This run uses the ASAP7 PDK with modified .lib files. The gates' delay, capacitance and power values were changed, so the results differ from those of the original ASAP7. The other PDK files (.lef, .gds, wire RC) are unchanged.

## src/rtl/mcu_mem_pkg.sv

```systemverilog
// Shared memory-subsystem definitions: refill FSM states, line geometry and
// the L2 free-space helper.
package mcu_mem_pkg;

  typedef enum logic [1:0] {
    ST_IDLE  = 2'd0,
    ST_REQ   = 2'd1,
    ST_DATA  = 2'd2,
    ST_DRAIN = 2'd3
  } refill_state_e;

  localparam int LINE_BYTES     = 16;
  localparam int L2_WORDS       = 4096;
  localparam int WORDS_PER_LINE = 8;

  // Unread size counts 16-bit words; one 128-bit line holds eight of them.
  function automatic logic [8:0] free_lines(input logic [11:0] unread);
    logic [11:0] room;
    room = 12'hFFF - unread;
    return room[11:3];
  endfunction

endpackage

```

## src/rtl/l2_refill_fsm.sv

```systemverilog
// Refill sequencing: IDLE/REQ/DATA/DRAIN state machine with the per-burst
// beat counter and the inter-beat idle (timeout) counter.
module l2_refill_fsm
  import mcu_mem_pkg::*;
#(
  parameter int BURST_LINES = 8,
  parameter int TIMEOUT     = 255
) (
  input  logic          clk,
  input  logic          rst,
  input  logic          start,
  input  logic          ack,
  input  logic          valid,
  input  logic          conflict,
  output refill_state_e state,
  output logic          ready,
  output logic          accept,
  output logic          enter_req,
  output logic          timeout_hit
);

  localparam logic [3:0] LAST_BEAT  = 4'(BURST_LINES - 1);
  localparam logic [7:0] IDLE_LIMIT = 8'(TIMEOUT - 1);

  refill_state_e state_r;
  refill_state_e state_s;
  logic [3:0]    beat_cnt_r;
  logic [7:0]    idle_cnt_r;

  // State register plus beat/idle counters; both counters clear outside DATA.
  always_ff @(posedge clk) begin
    if (rst) begin
      state_r    <= ST_IDLE;
      beat_cnt_r <= 4'd0;
      idle_cnt_r <= 8'd0;
    end else begin
      state_r <= state_s;
      if (state_r != ST_DATA) begin
        beat_cnt_r <= 4'd0;
        idle_cnt_r <= 8'd0;
      end else if (accept) begin
        beat_cnt_r <= beat_cnt_r + 4'd1;
        idle_cnt_r <= 8'd0;
      end else if (idle_cnt_r != 8'hFF) begin
        idle_cnt_r <= idle_cnt_r + 8'd1;
      end else begin
        idle_cnt_r <= idle_cnt_r;
      end
    end
  end

  // Next-state and handshake decode.
  always_comb begin
    state_s     = state_r;
    ready       = 1'b0;
    accept      = 1'b0;
    enter_req   = 1'b0;
    timeout_hit = 1'b0;
    case (state_r)
      ST_IDLE: begin
        if (start) begin
          state_s   = ST_REQ;
          enter_req = 1'b1;
        end else begin
          state_s = ST_IDLE;
        end
      end
      ST_REQ: begin
        if (ack) begin
          state_s = ST_DATA;
        end else begin
          state_s = ST_REQ;
        end
      end
      ST_DATA: begin
        ready  = !conflict;
        accept = !conflict && valid;
        if (accept) begin
          if (beat_cnt_r == LAST_BEAT) begin
            state_s = ST_DRAIN;
          end else begin
            state_s = ST_DATA;
          end
        end else if (idle_cnt_r >= IDLE_LIMIT) begin
          // This idle cycle brings the count to TIMEOUT.
          timeout_hit = 1'b1;
          state_s     = ST_IDLE;
        end else begin
          state_s = ST_DATA;
        end
      end
      ST_DRAIN: state_s = ST_IDLE;
      default:  state_s = ST_IDLE;
    endcase
  end

  assign state = state_r;

endmodule

```

## src/rtl/l2_ddr_refill.sv

```systemverilog
// DDR-side L2 refill engine: issues fixed-length DDR burst reads when the L2
// has room and writes each returned 128-bit line into L2 port B.
module l2_ddr_refill
  import mcu_mem_pkg::*;
#(
  parameter int BURST_LINES = 8,
  parameter int DDR_ADDR_W  = 28,
  parameter int TIMEOUT     = 255
) (
  input  logic                  clk_166M66,
  input  logic                  mcu_sys_rst,
  input  logic                  i_refill_enable,
  input  logic                  i_base_load,
  input  logic [DDR_ADDR_W-1:0] i_base_address,
  input  logic [11:0]           i_l2_unread_size,
  input  logic                  i_l1ddr_rw_confilicts,
  output logic                  o_ddr_rd_req,
  output logic [DDR_ADDR_W-1:0] o_ddr_rd_addr,
  output logic [3:0]            o_ddr_rd_len,
  input  logic                  i_ddr_rd_ack,
  input  logic                  i_ddr_rd_valid,
  input  logic [127:0]          i_ddr_rd_data,
  output logic                  o_ddr_rd_ready,
  output logic                  o_l2_ddr_operate_enable,
  output logic                  o_l2_ddr_rw,
  output logic [127:0]          o_l2_ddr_data,
  output logic                  o_busy,
  output logic                  o_err,
  output logic [15:0]           o_lines_written
);

  localparam logic [DDR_ADDR_W-1:0] LINE_STEP  = DDR_ADDR_W'(LINE_BYTES);
  localparam logic [DDR_ADDR_W-1:0] ALIGN_MASK = ~DDR_ADDR_W'(LINE_BYTES - 1);

  refill_state_e         state_s;
  logic                  start_s;
  logic                  ready_s;
  logic                  accept_s;
  logic                  enter_req_s;
  logic                  timeout_s;
  logic [DDR_ADDR_W-1:0] fetch_ptr_r;
  logic [DDR_ADDR_W-1:0] rd_addr_r;
  logic [3:0]            rd_len_r;
  logic [127:0]          l2_data_r;
  logic                  l2_en_r;
  logic                  err_r;
  logic [15:0]           lines_r;

  assign start_s = i_refill_enable && !i_l1ddr_rw_confilicts &&
                   (free_lines(i_l2_unread_size) >= 9'(BURST_LINES));

  l2_refill_fsm #(
    .BURST_LINES (BURST_LINES),
    .TIMEOUT     (TIMEOUT)
  ) u_fsm (
    .clk         (clk_166M66),
    .rst         (mcu_sys_rst),
    .start       (start_s),
    .ack         (i_ddr_rd_ack),
    .valid       (i_ddr_rd_valid),
    .conflict    (i_l1ddr_rw_confilicts),
    .state       (state_s),
    .ready       (ready_s),
    .accept      (accept_s),
    .enter_req   (enter_req_s),
    .timeout_hit (timeout_s)
  );

  // Datapath: fetch pointer, latched request, L2 write stage and status.
  always_ff @(posedge clk_166M66) begin
    if (mcu_sys_rst) begin
      fetch_ptr_r <= '0;
      rd_addr_r   <= '0;
      rd_len_r    <= 4'd0;
      l2_data_r   <= 128'd0;
      l2_en_r     <= 1'b0;
      err_r       <= 1'b0;
      lines_r     <= 16'd0;
    end else begin
      l2_en_r <= accept_s;
      err_r   <= timeout_s;
      if (accept_s) begin
        l2_data_r   <= i_ddr_rd_data;
        fetch_ptr_r <= fetch_ptr_r + LINE_STEP;
        lines_r     <= lines_r + 16'd1;
      end else if (state_s == ST_IDLE && i_base_load) begin
        fetch_ptr_r <= i_base_address & ALIGN_MASK;
      end
      // Address/length stay frozen from REQ entry until the next burst.
      if (enter_req_s) begin
        rd_addr_r <= fetch_ptr_r;
        rd_len_r  <= 4'(BURST_LINES - 1);
      end
    end
  end

  assign o_ddr_rd_req            = (state_s == ST_REQ);
  assign o_ddr_rd_addr           = rd_addr_r;
  assign o_ddr_rd_len            = rd_len_r;
  assign o_ddr_rd_ready          = ready_s;
  assign o_l2_ddr_operate_enable = l2_en_r;
  assign o_l2_ddr_rw             = 1'b1;
  assign o_l2_ddr_data           = l2_data_r;
  assign o_busy                  = (state_s != ST_IDLE);
  assign o_err                   = err_r;
  assign o_lines_written         = lines_r;

endmodule
```

## config.mk

```make
export PLATFORM = asap7
export DESIGN_NAME = l2_ddr_refill
export DESIGN_NICKNAME = d
export VERILOG_FILES = /design/src/rtl/mcu_mem_pkg.sv /design/src/rtl/l2_refill_fsm.sv /design/src/rtl/l2_ddr_refill.sv
export SDC_FILE = /design/constraint.sdc
export NUM_CORES = 1
export LEC_CHECK = 0
export BC_NLDM_LIB_FILES = /design/modified/asap7sc7p5t_AO_RVT_FF_nldm_211120.lib /design/modified/asap7sc7p5t_INVBUF_RVT_FF_nldm_220122.lib /design/modified/asap7sc7p5t_OA_RVT_FF_nldm_211120.lib /design/modified/asap7sc7p5t_SIMPLE_RVT_FF_nldm_211120.lib /design/modified/asap7sc7p5t_SEQ_RVT_FF_nldm_220123.lib
export BUFFER_PORTS_ARGS = -buffer_cell BUFx2_ASAP7_75t_R
export CORE_ASPECT_RATIO = 0.75
export CORE_UTILIZATION = 57
export CORNER = BC
export CTS_CLUSTER_DIAMETER = 20
export DETAILED_ROUTE_END_ITERATION = 10
export PLACE_DENSITY = 0.88
export SYNTH_ARGS = -nofsm -noshare
export SYNTH_HDL_FRONTEND = slang
export SYNTH_HIERARCHICAL = 1
export SYNTH_MINIMUM_KEEP_SIZE = 0
export SYNTH_SLANG_ARGS = --single-unit
```

## constraint.sdc

```tcl
# times in ps, capacitances in fF
create_clock -name clk_166M66 -period 621 [get_ports clk_166M66]
set_clock_uncertainty 15 [all_clocks]
set_input_delay 124.2 -clock clk_166M66 [delete_from_list [all_inputs] [get_ports clk_166M66]]
set_output_delay 124.2 -clock clk_166M66 [all_outputs]
set_load 5 [all_outputs]
```

## asap7_excerpts/config.mk

```make
# From asap7/config.mk (excerpt)
# The design's config.mk overrides what is set with ?=.
export DONT_USE_CELLS          = *x1p*_ASAP7* *xp*_ASAP7*
export DONT_USE_CELLS          += SDF* ICG*
export MIN_ROUTING_LAYER       ?= M2
export MIN_CLK_ROUTING_LAYER   ?= M4
export MAX_ROUTING_LAYER       ?= M7
```

## asap7_excerpts/tech.lef

```lef
# From asap7/lef/asap7_tech_1x_201209.lef (excerpt)
LAYER M1
  TYPE ROUTING ;
  DIRECTION VERTICAL ;
  PITCH 0.036 ;
  WIDTH 0.018 ;
END M1
LAYER M2
  TYPE ROUTING ;
  DIRECTION HORIZONTAL ;
  WIDTH 0.018 ;
  PITCH 0.045 0.036 ;
END M2
LAYER M3
  TYPE ROUTING ;
  DIRECTION VERTICAL ;
  PITCH 0.036 ;
  WIDTH 0.018 ;
END M3
LAYER M4
  TYPE ROUTING ;
  DIRECTION HORIZONTAL ;
  PITCH 0.048 ;
  WIDTH 0.024 ;
END M4
LAYER M5
  TYPE ROUTING ;
  DIRECTION VERTICAL ;
  PITCH 0.048 ;
  WIDTH 0.024 ;
END M5
LAYER M6
  TYPE ROUTING ;
  DIRECTION HORIZONTAL ;
  PITCH 0.064 ;
  WIDTH 0.032 ;
END M6
LAYER M7
  TYPE ROUTING ;
  DIRECTION VERTICAL ;
  PITCH 0.064 ;
  WIDTH 0.032 ;
  TYPE ROUTING ;
  DIRECTION VERTICAL ;
END M7
# From asap7/lef/asap7sc7p5t_28_R_1x_220121a.lef (excerpt)
SITE asap7sc7p5t
  CLASS CORE ;
  SIZE 0.054 BY 0.270 ;
END asap7sc7p5t
```

## asap7_excerpts/setRC.tcl

```tcl
# From asap7/setRC.tcl (excerpt)
# kohm/um and fF/um, for estimates until the routed wires are extracted.
set_layer_rc -layer M2 -resistance 4.62311E-02 -capacitance 1.84542E-01
set_layer_rc -layer M3 -resistance 3.63251E-02 -capacitance 1.53955E-01
set_layer_rc -layer M4 -resistance 2.03083E-02 -capacitance 1.89434E-01
set_layer_rc -layer M5 -resistance 1.93005E-02 -capacitance 1.71593E-01
set_layer_rc -layer M6 -resistance 1.18619E-02 -capacitance 1.76146E-01
set_layer_rc -layer M7 -resistance 1.25311E-02 -capacitance 1.47030E-01
set_wire_rc -signal -resistance 3.23151E-02 -capacitance 1.73323E-01
set_wire_rc -clock -resistance 5.13971E-02 -capacitance 1.44549E-01
```

## asap7_excerpts/modified/cells.lib

```liberty
/* modified .lib (not the original values) */
/* An excerpt, not the whole library; the values are the modified ones that the flow read. Cells:
   for some kinds of gate, the type with the most total area after synthesis (run 1). Some cells of
   the worst setup path after layout (run 1) are included. Delay tables are given for some arcs of
   that path, cut to the rows and columns near its slews and loads. The other tables are samples,
   cut to their first index points. Units and nominal conditions, the same in each file, are given
   once. Everything else is left out. */
/* /design/modified/asap7sc7p5t_AO_RVT_FF_nldm_211120.lib (modified) */
library (asap7sc7p5t_AO_RVT_FF_nldm_211120) {
  delay_model : table_lookup;
  capacitive_load_unit (1,ff);
  leakage_power_unit : "1pW";
  time_unit : "1ps";
  voltage_unit : "1V";
  nom_voltage : 0.77;
  lu_table_template (delay_template_7x7_x1) {
    variable_1 : input_net_transition;
    variable_2 : total_output_net_capacitance;
  }
  cell (AOI21x1_ASAP7_75t_R) {
    area : 0.11664;
    leakage_power () {
      value : 88.0639;
    }
    pin (Y) {
      direction : output;
      function : "(!A1 * !B) + (!A2 * !B)";
      max_capacitance : 23.04;
      timing () {
        related_pin : "A1";
        timing_sense : negative_unate;
        timing_type : combinational;
        cell_rise (delay_template_7x7_x1) {
          index_1 ("5, 10, 20");
          index_2 ("0.36, 0.72, 1.44");
          values ( \
            "6.56495, 7.70481, 9.87663", \
            "7.59919, 8.86635, 11.0758", \
            "9.01418, 10.4733, 13.0782" \
          );
        }
      }
    }
    pin (A1) {
      direction : input;
      capacitance : 0.991832;
    }
    pin (A2) {
      direction : input;
      capacitance : 0.871816;
    }
    pin (B) {
      direction : input;
      capacitance : 0.993296;
    }
  }
}
/* /design/modified/asap7sc7p5t_INVBUF_RVT_FF_nldm_220122.lib (modified) */
library (asap7sc7p5t_INVBUF_RVT_FF_nldm_211120) {
  lu_table_template (delay_template_7x7_x1) {
    variable_1 : input_net_transition;
    variable_2 : total_output_net_capacitance;
  }
  power_lut_template (power_template_7x7_x1) {
    variable_1 : input_transition_time;
    variable_2 : total_output_net_capacitance;
  }
  cell (BUFx2_ASAP7_75t_R) {
    area : 0.0729;
    leakage_power () {
      value : 90.4577;
    }
    pin (Y) {
      direction : output;
      function : "A";
      max_capacitance : 92.16;
      timing () {
        related_pin : "A";
        timing_sense : positive_unate;
        timing_type : combinational;
        cell_rise (delay_template_7x7_x1) {
          index_1 ("10, 20, 40");
          index_2 ("2.88, 5.76, 11.52");
          values ( \
            "25.6901, 32.0097, 43.9579", \
            "29.8763, 36.1798, 48.1264", \
            "35.7034, 42.0277, 54.0882" \
          );
        }
      }
      internal_power () {
        related_pin : "A";
        rise_power (power_template_7x7_x1) {
          index_1 ("5, 10");
          index_2 ("1.44, 2.88");
          values ( \
            "0.358238, 0.374587", \
            "0.347515, 0.36175" \
          );
        }
      }
    }
    pin (A) {
      direction : input;
      capacitance : 0.582812;
    }
  }
  cell (INVx1_ASAP7_75t_R) {
    area : 0.04374;
    leakage_power () {
      value : 50.2289;
    }
    pin (Y) {
      direction : output;
      function : "!A";
      max_capacitance : 46.08;
      timing () {
        related_pin : "A";
        timing_sense : negative_unate;
        timing_type : combinational;
        cell_rise (delay_template_7x7_x1) {
          index_1 ("10, 20, 40, 80, 160, 320");
          index_2 ("0.72, 1.44, 2.88, 5.76, 11.52");
          values ( \
            "7.20825, 9.56193, 13.7211, 22.0047, 38.4438", \
            "9.46811, 12.5945, 17.521, 25.8089, 42.1958", \
            "12.625, 16.771, 23.3704, 33.3634, 50.01", \
            "16.969, 22.6613, 31.4585, 44.9116, 65.0659", \
            "23.2965, 30.8528, 42.574, 60.9306, 87.8505", \
            "32.8129, 42.7754, 58.5314, 82.7572, 119.563" \
          );
        }
      }
    }
    pin (A) {
      direction : input;
      capacitance : 0.567484;
    }
  }
}
/* /design/modified/asap7sc7p5t_OA_RVT_FF_nldm_211120.lib (modified) */
library (asap7sc7p5t_OA_RVT_FF_nldm_211120) {
  lu_table_template (delay_template_7x7_x1) {
    variable_1 : input_net_transition;
    variable_2 : total_output_net_capacitance;
  }
  power_lut_template (power_template_7x7_x1) {
    variable_1 : input_transition_time;
    variable_2 : total_output_net_capacitance;
  }
  cell (OA211x2_ASAP7_75t_R) {
    area : 0.11664;
    leakage_power () {
      value : 112.067;
    }
    pin (Y) {
      direction : output;
      function : "(A1 * B * C) + (A2 * B * C)";
      max_capacitance : 92.16;
      timing () {
        related_pin : "A1";
        timing_sense : positive_unate;
        timing_type : combinational;
        cell_rise (delay_template_7x7_x1) {
          index_1 ("5, 10, 20");
          index_2 ("1.44, 2.88, 5.76");
          values ( \
            "25.1667, 28.9166, 35.1099", \
            "27.0123, 30.6378, 36.8609", \
            "30.5657, 34.2792, 40.4789" \
          );
        }
      }
      internal_power () {
        related_pin : "C";
        when : "(!A1 * A2 * B)";
        rise_power (power_template_7x7_x1) {
          index_1 ("5, 10, 20");
          index_2 ("1.44, 2.88");
          values ( \
            "0.321688, 0.330098", \
            "0.318705, 0.32683", \
            "0.315003, 0.321867" \
          );
        }
      }
    }
    pin (A1) {
      direction : input;
      capacitance : 0.367993;
    }
    pin (A2) {
      direction : input;
      capacitance : 0.387885;
    }
    pin (B) {
      direction : input;
      capacitance : 0.297172;
    }
    pin (C) {
      direction : input;
      capacitance : 0.304137;
    }
  }
}
/* /design/modified/asap7sc7p5t_SIMPLE_RVT_FF_nldm_211120.lib (modified) */
library (asap7sc7p5t_SIMPLE_RVT_FF_nldm_250407) {
  lu_table_template (delay_template_7x7) {
    variable_1 : input_net_transition;
    variable_2 : total_output_net_capacitance;
  }
  cell (AND3x1_ASAP7_75t_R) {
    area : 0.08748;
    cell_leakage_power : 65.1271;
    leakage_power () {
      value : 65.1271;
    }
    pin (Y) {
      direction : output;
      function : "(A * B * C)";
      max_capacitance : 46.08;
      timing () {
        related_pin : "A";
        timing_sense : positive_unate;
        timing_type : combinational;
        cell_rise (delay_template_7x7) {
          index_1 ("5, 10");
          index_2 ("0.72, 1.44, 2.88");
          values ( \
            "24.3723, 28.3334, 35.0973", \
            "26.3153, 30.2544, 37.0077" \
          );
        }
      }
    }
    pin (A) {
      direction : input;
      capacitance : 0.470392;
    }
    pin (B) {
      direction : input;
      capacitance : 0.440962;
    }
    pin (C) {
      direction : input;
      capacitance : 0.4647;
    }
  }
  cell (NAND2x1_ASAP7_75t_R) {
    area : 0.08748;
    cell_leakage_power : 67.9112;
    leakage_power () {
      value : 67.9112;
    }
    pin (Y) {
      direction : output;
      function : "(!A) + (!B)";
      max_capacitance : 46.08;
      timing () {
        related_pin : "A";
        timing_sense : negative_unate;
        timing_type : combinational;
        cell_rise (delay_template_7x7) {
          index_1 ("5, 10");
          index_2 ("0.72, 1.44, 2.88");
          values ( \
            "8.29779, 10.4402, 14.6048", \
            "10.0516, 12.2068, 16.3997" \
          );
        }
      }
    }
    pin (A) {
      direction : input;
      capacitance : 0.776866;
    }
    pin (B) {
      direction : input;
      capacitance : 0.777996;
    }
  }
  cell (NOR2x2_ASAP7_75t_R) {
    area : 0.1458;
    pin (Y) {
      direction : output;
      function : "(!A * !B)";
      max_capacitance : 92.16;
      timing () {
        related_pin : "B";
        timing_sense : negative_unate;
        timing_type : combinational;
        cell_fall (delay_template_7x7) {
          index_1 ("10, 20, 40");
          index_2 ("5.76, 11.52, 23.04");
          values ( \
            "18.4321, 28.3403, 47.8825", \
            "22.8329, 32.8845, 52.4935", \
            "29.1927, 41.6492, 61.7933" \
          );
        }
      }
    }
    pin (A) {
      direction : input;
      capacitance : 2.15048;
    }
    pin (B) {
      direction : input;
      capacitance : 2.27111;
    }
  }
  cell (NOR3x1_ASAP7_75t_R) {
    area : 0.16038;
    cell_leakage_power : 43.638;
    leakage_power () {
      value : 43.638;
    }
    pin (Y) {
      direction : output;
      function : "(!A * !B * !C)";
      max_capacitance : 46.08;
    }
    pin (A) {
      direction : input;
      capacitance : 1.46393;
    }
    pin (B) {
      direction : input;
      capacitance : 1.42442;
    }
    pin (C) {
      direction : input;
      capacitance : 1.38434;
    }
  }
  cell (OR3x1_ASAP7_75t_R) {
    area : 0.08748;
    cell_leakage_power : 93.9206;
    leakage_power () {
      value : 93.9206;
    }
    pin (Y) {
      direction : output;
      function : "(A) + (B) + (C)";
      max_capacitance : 46.08;
      timing () {
        related_pin : "A";
        timing_sense : positive_unate;
        timing_type : combinational;
        cell_rise (delay_template_7x7) {
          index_1 ("5, 10");
          index_2 ("0.72, 1.44");
          values ( \
            "8.38785, 10.1355", \
            "9.56945, 11.3193" \
          );
        }
      }
    }
    pin (A) {
      direction : input;
      capacitance : 0.437976;
    }
    pin (B) {
      direction : input;
      capacitance : 0.410835;
    }
    pin (C) {
      direction : input;
      capacitance : 0.433;
    }
  }
  cell (TIEHIx1_ASAP7_75t_R) {
    area : 0.04374;
    cell_leakage_power : 0.89944;
    leakage_power () {
      value : 0.89944;
    }
    pin (H) {
      direction : output;
      function : "1";
    }
  }
  cell (XNOR2x2_ASAP7_75t_R) {
    area : 0.16038;
    cell_leakage_power : 142.016;
    leakage_power () {
      value : 142.016;
    }
    pin (Y) {
      direction : output;
      function : "(A * B) + (!A * !B)";
      max_capacitance : 92.16;
      timing () {
        related_pin : "A";
        timing_sense : non_unate;
        timing_type : combinational;
        cell_rise (delay_template_7x7) {
          index_1 ("5, 10");
          index_2 ("1.44, 2.88, 5.76");
          values ( \
            "28.2, 31.2837, 36.82", \
            "29.7714, 32.8624, 38.3931" \
          );
        }
      }
    }
    pin (A) {
      direction : input;
      capacitance : 0.919904;
    }
    pin (B) {
      direction : input;
      capacitance : 0.862189;
    }
  }
}
/* /design/modified/asap7sc7p5t_SEQ_RVT_FF_nldm_220123.lib (modified) */
library (asap7sc7p5t_SEQ_RVT_FF_nldm_220123) {
  lu_table_template (delay_template_7x7) {
    variable_1 : input_net_transition;
    variable_2 : total_output_net_capacitance;
  }
  power_lut_template (passive_power_template_7x1) {
    variable_1 : input_transition_time;
  }
  cell (DFFHQNx1_ASAP7_75t_R) {
    area : 0.2916;
    leakage_power () {
      value : 177.824;
    }
    pin (QN) {
      direction : output;
      function : "IQN";
      max_capacitance : 46.08;
      timing () {
        related_pin : "CLK";
        timing_sense : non_unate;
        timing_type : rising_edge;
        cell_fall (delay_template_7x7) {
          index_1 ("5, 10, 20");
          index_2 ("1.44, 2.88, 5.76");
          values ( \
            "37.5785, 43.6438, 52.9468", \
            "39.183, 45.2497, 54.5517", \
            "42.0348, 48.0951, 57.4001" \
          );
        }
      }
    }
    pin (CLK) {
      direction : input;
      capacitance : 0.412388;
      internal_power () {
        when : "(!D * !QN)";
        fall_power (passive_power_template_7x1) {
          index_1 ("5, 10, 20");
          values ( \
            "0.781034, 0.774729, 0.769118" \
          );
        }
      }
    }
    pin (D) {
      direction : input;
      capacitance : 0.490866;
    }
    ff (IQN,IQNN) {
      clocked_on : "CLK";
      next_state : "!D";
    }
  }
}
```

The following results are with the modified .lib, not the original.
* The excerpt's cells in the synthesized netlist (run 1) *
instances and area
  cell type                      number  area of all instances (um^2)
  DFFHQNx1                       209     60.944
  OA211x2                        170     19.829
  BUFx2                          234     17.059
  NAND2x1                        173     15.134
  INVx1                          196     8.573
  OR3x1                          26      2.274
  AND3x1                         25      2.187
  XNOR2x2                        11      1.764
  AOI21x1                        11      1.283
  NOR3x1                         8       1.283
  NOR2x2                         1       0.146
  TIEHIx1                        1       0.044
  types not in the excerpt (26)  158     17.409
  all cells                      1223    147.929

* Cell delays on the worst setup path of the routed design (run 1) *
Loads are pin plus wire capacitance. Wire resistance can move a delay away from a plain table lookup.

start of the path
  path kind = flip-flop to output port
  clock arrival at the launching flip-flop = 111.4 ps

arcs
  cell type  timing arc  transitions   wire delay to the input (ps)  slew at the input (ps)  fanout  load (fF)  arc delay (ps)
  DFFHQNx1   CLK -> QN   rise -> fall  0.0                           18.2                    7       4.90       53.9
  INVx1      A -> Y      fall -> rise  0.3                           37.8                    4       3.97       26.3
  NOR2x2     B -> Y      rise -> fall  0.3                           35.4                    27      20.75      52.4
  INVx1      A -> Y      fall -> rise  2.2                           90.9                    1       0.66       17.3
  BUFx2      A -> Y      rise -> rise  0.0                           21.2                    1       5.27       35.1

at the end point
  arrival time = 300.0 ps
  required time = 481.8 ps
  setup slack = 181.8 ps

The following results are with the modified .lib, not the original.
==> flow_summary.json, run 1 <==
{
  "grt_max_degree": 102,
  "power_frac_clock_pct": 40.4,
  "dr.pass1.iters": 4,
  "wl_per_cell_um": 1.995,
  "cpMostUsedCell": "INVx1",
  "synth_compound_area_share_pct": 18.65,
  "cts-buffers-inserted": 22,
  "diodes": 0,
  "synth_comb_area_leader": "simple AND/OR/NAND/NOR gates",
  "worst_slew_pin_slew_ps": 230.9,
  "hold_class": "in2reg",
  "min_from": "i_ddr_rd_data[100]",
  "rr_endpoint": "o_l2_ddr_data[79]",
  "synth_top_area_cell": "DFFHQNx1",
  "dr.first_iter.drc_count": 299,
  "utilization_pct": 63.90,
  "reg2reg_depth": 7,
  "end_kind": "primary output",
  "wl_um": 2916,
  "whs_path_depth": 2,
  "r2r_slack_ps": 281,
  "vias_per_cell": 6.970,
  "critPathMaxFanout": 27,
  "yosys.area_share.adder_pct": 0,
  "clock_latency_ps": 111,
  "die_area_um2": 328.6,
  "synth_xor_xnor_area_share_pct": 1.952,
  "wl_m2_um": 1038,
  "seq_power_share_pct": 47.9,
  "synth.top_cells.by_area": "DFFHQNx1, OA211x2, BUFx2, NAND2x1, INVx1",
  "async_flop_share_pct": 0,
  "cts_buffer_depth": 3,
  "yosysWarnings": 33,
  "ys_seq_area_share_pct": 41.20,
  "num_rows": 51,
  "post-route-drc-count": 0,
  "period_needed_ps": 439.2,
  "cts_tree": "built",
  "cp-start-kind": "flip-flop",
  "ir_drop_mv": 1.846,
  "htreeDepth": 1,
  "power_switching_uw": 221.6,
  "outcome": "finished, final reports clean",
  "start_util_pct": 58.00,
  "n_fill_cell": 1225,
  "drv_cap": 0,
  "postCtsHoldBufs": 0,
  "max_freq_mhz": 2277,
  "synth_top_area_share_pct": 41.20,
  "cellLeakagePower_nw": 114.8,
  "m4_length_um": 430,
  "synthTopCellsByCount": "BUFx2, DFFHQNx1, INVx1",
  "maxSlewViolCount": 0,
  "reg2reg_from": "u_fsm/state[1]",
  "p_per_area_nw_per_um2": 7362,
  "overflow": 0,
  "port_buffers": 340,
  "post-dp-hpwl_um": 2161,
  "max_slew_margin_pct": 27.84,
  "whs_endpoint": "o_l2_ddr_data[100]",
  "die_x_um": 20.60,
  "synthCells": 1223,
  "final_layout_size_suffix_gt1_share_pct": 45.96,
  "synth_area_um2": 147.9,
  "cts_setup_buffers": 0,
  "worstPathRequired_ps": 482,
  "setup_viol": 0,
  "synthToLayoutAreaGrowth_pct": 10.17,
  "m3_length_um": 1229,
  "grt.total_usage_pct": 10.41,
  "slowest_delay_ps": 54,
  "worstPathArrival_ps": 300,
  "finalNonFillerCells": 1462,
  "synth-simple-area-share_pct": 19.25,
  "critPathKind": "reg2out",
  "synth.most_common_cell": "BUFx2",
  "finalCritPeriodShare_pct": 70.72,
  "coreArea_um2": 255.0,
  "hold_violations": 0,
  "p_comb_share_pct": 11.7,
  "cts_resized": 0,
  "path_clk_slew_ps": 19,
  "place_congestion": 0.5794,
  "tns_ps": 0,
  "swShare_pct": 18.47,
  "synth_ff_type": "DFFHQNx1",
  "nets": 1519,
  "root_buffer": "BUFx4",
  "slowest_stage": "DFFHQNx1",
  "grt_pass1_vias": 9375,
  "grt_pass1_wl_um": 4539,
  "synth.distinct_cells": 38,
  "vias": 10190,
  "rsz0062_at_grt": "no",
  "num_io_pins": 357,
  "die_h_um": 15.95,
  "clkSinkCount": 209,
  "crit_chain": "INVx1 -> NOR2x2 -> INVx1 -> BUFx2",
  "p_int_uw": 978.1,
  "placed_cells": 1422,
  "synth-seq-cells": 209,
  "syn_avg_cell_area_um2": 0.1210,
  "ant_nets": 0
}
==> kinds of logic after synthesis <==
kind of cell	count (synthesis)
buf+inv	452
xor+xnor	18
other cells	2
compound gates	236
simple gates	306
flops	209
==> cell type report <==
class	instances	area [um^2]	area share [%]
clock inverter	10	0.4666	0.2863
tie	6	0.2624	0.1610
multi-input combinational	560	58.95	36.17
inverter	197	8.690	5.332
sequential	209	60.94	37.39
timing repair buffer	348	25.72	15.78
tap	102	2.974	1.825
clock buffer	30	4.972	3.051
==> through the flow <==
stage	hold slack [ps]	total power [mW]	setup slack (ps)	instance area (um^2)
after floorplan	22.51	0.7060	230.8	148.1
after global placement	24.06	0.7347	197.4	157.5
after detailed placement	24.87	0.7360	192.7	157.5
after CTS	21.06	1.204	179.1	163.0
after global routing	18.03	1.225	168.8	163.0
final	24.73	1.200	181.8	163.0
==> power groups by stage <==
stage | registers (mW) | logic [mW] | clock network, mW
after floorplan | 0.594 | 0.112 | 0
after global placement | 0.596 | 0.139 | 0
after detailed placement | 0.596 | 0.140 | 0
after CTS | 0.575 | 0.140 | 0.488
after global routing | 0.576 | 0.146 | 0.504
final | 0.575 | 0.140 | 0.484
==> worst max-delay path: cells and delay by family, from the launching register on <==
kind | cells | cell delay (ps)
buf+inv | 3 | 79
flops | 1 | 54
simple gates | 1 | 52
==> metal layers <==
| layer | track usage, % | share of wire [%] | vias up |
|---|---|---|---|
| M1 | - | - | 4040 |
| M2 | 23.70 | 36 | 5190 |
| M3 | 18.50 | 42 | 728 |
| M4 | 5.062 | 15 | 232 |
| M5 | 4.100 | 7.5 | 0 |
| M6 | 0 | 0 | 0 |
| M7 | 0 | 0 | - |
==> flip-flops by register name, indices dropped and copies added, names as in the netlist <==
signal                   cells
o_lines_written             16
u_fsm/idle_cnt_r             8
u_fsm/beat_cnt_r             4
fetch_ptr_r                 24
o_ddr_rd_len                 1
o_l2_ddr_operate_enable      1
o_ddr_rd_addr               24
o_err                        1
o_l2_ddr_data              128
u_fsm/state                  2
==> worst max path at each step <==
stage                                   start           endpoint  slack [ps]  cells after the start
after floorplan           i_l2_unread_size[6]  o_ddr_rd_addr[11]         231                      9
after global placement            mcu_sys_rst  o_l2_ddr_data[51]         197                      4
after detailed placement          mcu_sys_rst  o_l2_ddr_data[30]         193                      4
after CTS                      u_fsm/state[0]             o_busy         179                      4
after global routing           u_fsm/state[0]             o_busy         169                      4
final                          u_fsm/state[0]             o_busy         182                      4
==> cell usage in the layout (no fill, tap or decap), types with 10 or more instances in the layout <==
| master | count |
|---|---|
| BUFx8 | 25 |
| OA21x2 | 10 |
| INVx1 | 203 |
| BUFx2 | 340 |
| NAND2x1 | 173 |
| OR3x1 | 26 |
| OA211x2 | 170 |
| AOI21x1 | 11 |
| OR2x2 | 14 |
| OAI21x1 | 18 |
| AND2x2 | 12 |
| AND3x1 | 25 |
| OR4x1 | 13 |
| AO21x1 | 14 |
| XNOR2x2 | 11 |
| DFFHQNx1 | 209 |
| OR5x1 | 11 |
No activity file was read; power rests on OpenSTA's default activity.
==> run 2, diff against run 1 <==
- CORE_UTILIZATION: 57 -> 53
- PLACE_DENSITY: 0.88 -> 0.82
- clock period: 621 -> 420 ps (I/O delays scaled with it)
The following results are with the modified .lib, not the original.
==> run 2 against run 1 <==
Via count increased by 10%; worst hold slack got worse by 17 ps; routed wire length up 12%; critical path depth is the same; sequential share of layout area shrank 2.6 points; first-iteration DRC count decreased by 1.7%; sequential power rose by 48%; critical endpoint unchanged.
==> flow_summary.json, run 2 (synthesized netlist as in run 1, its figures left out) <==
{
  "p_per_area_nw_per_um2": 9910,
  "max_freq_mhz": 2770,
  "drv_cap": 0,
  "finalCritPeriodShare_pct": 85.94,
  "port_buffers": 340,
  "die_h_um": 16.47,
  "overflow": 0,
  "largest_register_ffs": 128,
  "cts_resized": 0,
  "period_needed_ps": 361.0,
  "clock_latency_ps": 111,
  "wl_per_cell_um": 2.010,
  "vias_per_cell": 6.879,
  "critPathKind": "reg2out",
  "place_congestion": 0.5782,
  "wl_um": 3278,
  "ir_drop_mv": 3.428,
  "cellLeakagePower_nw": 122.8,
  "post-route-drc-count": 0,
  "whs_path_depth": 3,
  "hold_class": "in2reg",
  "end_kind": "primary output",
  "grt_pass1_vias": 10356,
  "cts_tree": "built",
  "dr.first_iter.drc_count": 294,
  "setup_viol": 0,
  "clkSinkCount": 209,
  "worst_slew_pin_slew_ps": 115.8,
  "grt.total_usage_pct": 10.88,
  "reg2reg_depth": 8,
  "diodes": 0,
  "cts_setup_buffers": 0,
  "die_x_um": 21.29,
  "critPathMaxFanout": 7,
  "outcome": "finished, final reports clean",
  "worstPathRequired_ps": 321,
  "tns_ps": 0,
  "grt_pass1_wl_um": 5054,
  "wl_m2_um": 1116,
  "hold_violations": 0,
  "ant_nets": 0,
  "m4_length_um": 459,
  "m3_length_um": 1496,
  "vias": 11220,
  "grt_max_degree": 71,
  "cts-buffers-inserted": 21,
  "htreeDepth": 1,
  "root_buffer": "BUFx4",
  "die_area_um2": 350.6,
  "dr.pass1.iters": 4,
  "post-dp-hpwl_um": 2251,
  "num_rows": 53,
  "maxSlewViolCount": 0,
  "power_mw": 1.735,
  "nets": 1691,
  "synthToLayoutAreaGrowth_pct": 18.36,
  "regArea_um2": 60.94,
  "coreArea_um2": 275.1,
  "cp-start-kind": "flip-flop",
  "cts_buffer_depth": 3,
  "num_io_pins": 357,
  "worstPathArrival_ps": 262,
  "fin_hold_ws_ps": 7.480,
  "n_fill_cell": 1222,
  "mostFrequentLayoutCells": "BUFx2, DFFHQNx1, INVx1",
  "start_util_pct": 53.77,
  "rsz0062_at_grt": "no",
  "multi_input_area_um2": 58.95,
  "path_clk_slew_ps": 20,
  "final_layout_size_suffix_gt1_share_pct": 51.93,
  "max_slew_margin_pct": 63.82,
  "layout_commonest_cell": "BUFx2",
  "postCtsHoldBufs": 144
}
-- run 2: cell types whose count changed in the layout (fill, tap and decap cells not counted), sizes merged --
cell	change
INV	-3
BUF	+168
-- run 2: worst max-delay path, cell delays in order, from the launching register on --
cell	delay [ps]
DFFHQNx1	54
INVx1	26
NOR2x2	25
INVx1	12
BUFx2	32
-- run 2: power by group --
group / internal (mW) / switching (mW)
logic: 0.168 / 0.0926
clock network: 0.404 / 0.219
registers: 0.832 / 0.0188
-- run 2: routing by layer --
| layer | global-route usage [%] | vias to the layer above | part of all wire (%) |
|---|---|---|---|
| M4 | 4.921 | 241 | 14 |
| M1 | - | 4377 | - |
| M6 | 0 | 0 | 0 |
| M3 | 20.95 | 885 | 46 |
| M7 | 0 | - | 0 |
| M5 | 3.608 | 0 | 6.3 |
| M2 | 23.95 | 5717 | 34 |
-- run 2: worst paths after layout --
kind	slack [ps]	to	from
setup / recovery	59	o_busy	u_fsm/state[0]
hold / removal	7	o_l2_ddr_data[55]	i_ddr_rd_data[55]
setup reg to reg	114	fetch_ptr_r[15]	u_fsm/state[1]
hold reg to reg	25	o_lines_written[13]	o_lines_written[13]
-- run 2: cell type report --
type,count,area share (%)
clock inverters,7,0.1749
repair buffers,521,22.12
inverters,197,4.963
tie cells,6,0.1499
multi-input cells,560,33.67
flip-flops and latches,209,34.81
well taps,106,1.765
clock buffers,25,2.357
-- run 2: through the flow --
step / worst slack (ps) / cells / instance area [um^2] / utilization, %
final: 59.04 / 1631 / 175.1 / 63.65
after global routing: 46.24 / 1631 / 175.1 / 63.65
after CTS: 57.72 / 1609 / 173.5 / 63.06
after detailed placement: 75.05 / 1433 / 158.6 / 57.64
after global placement: 80.27 / 1433 / 158.6 / 57.64
after floorplan: 69.97 / 1227 / 148.1 / -
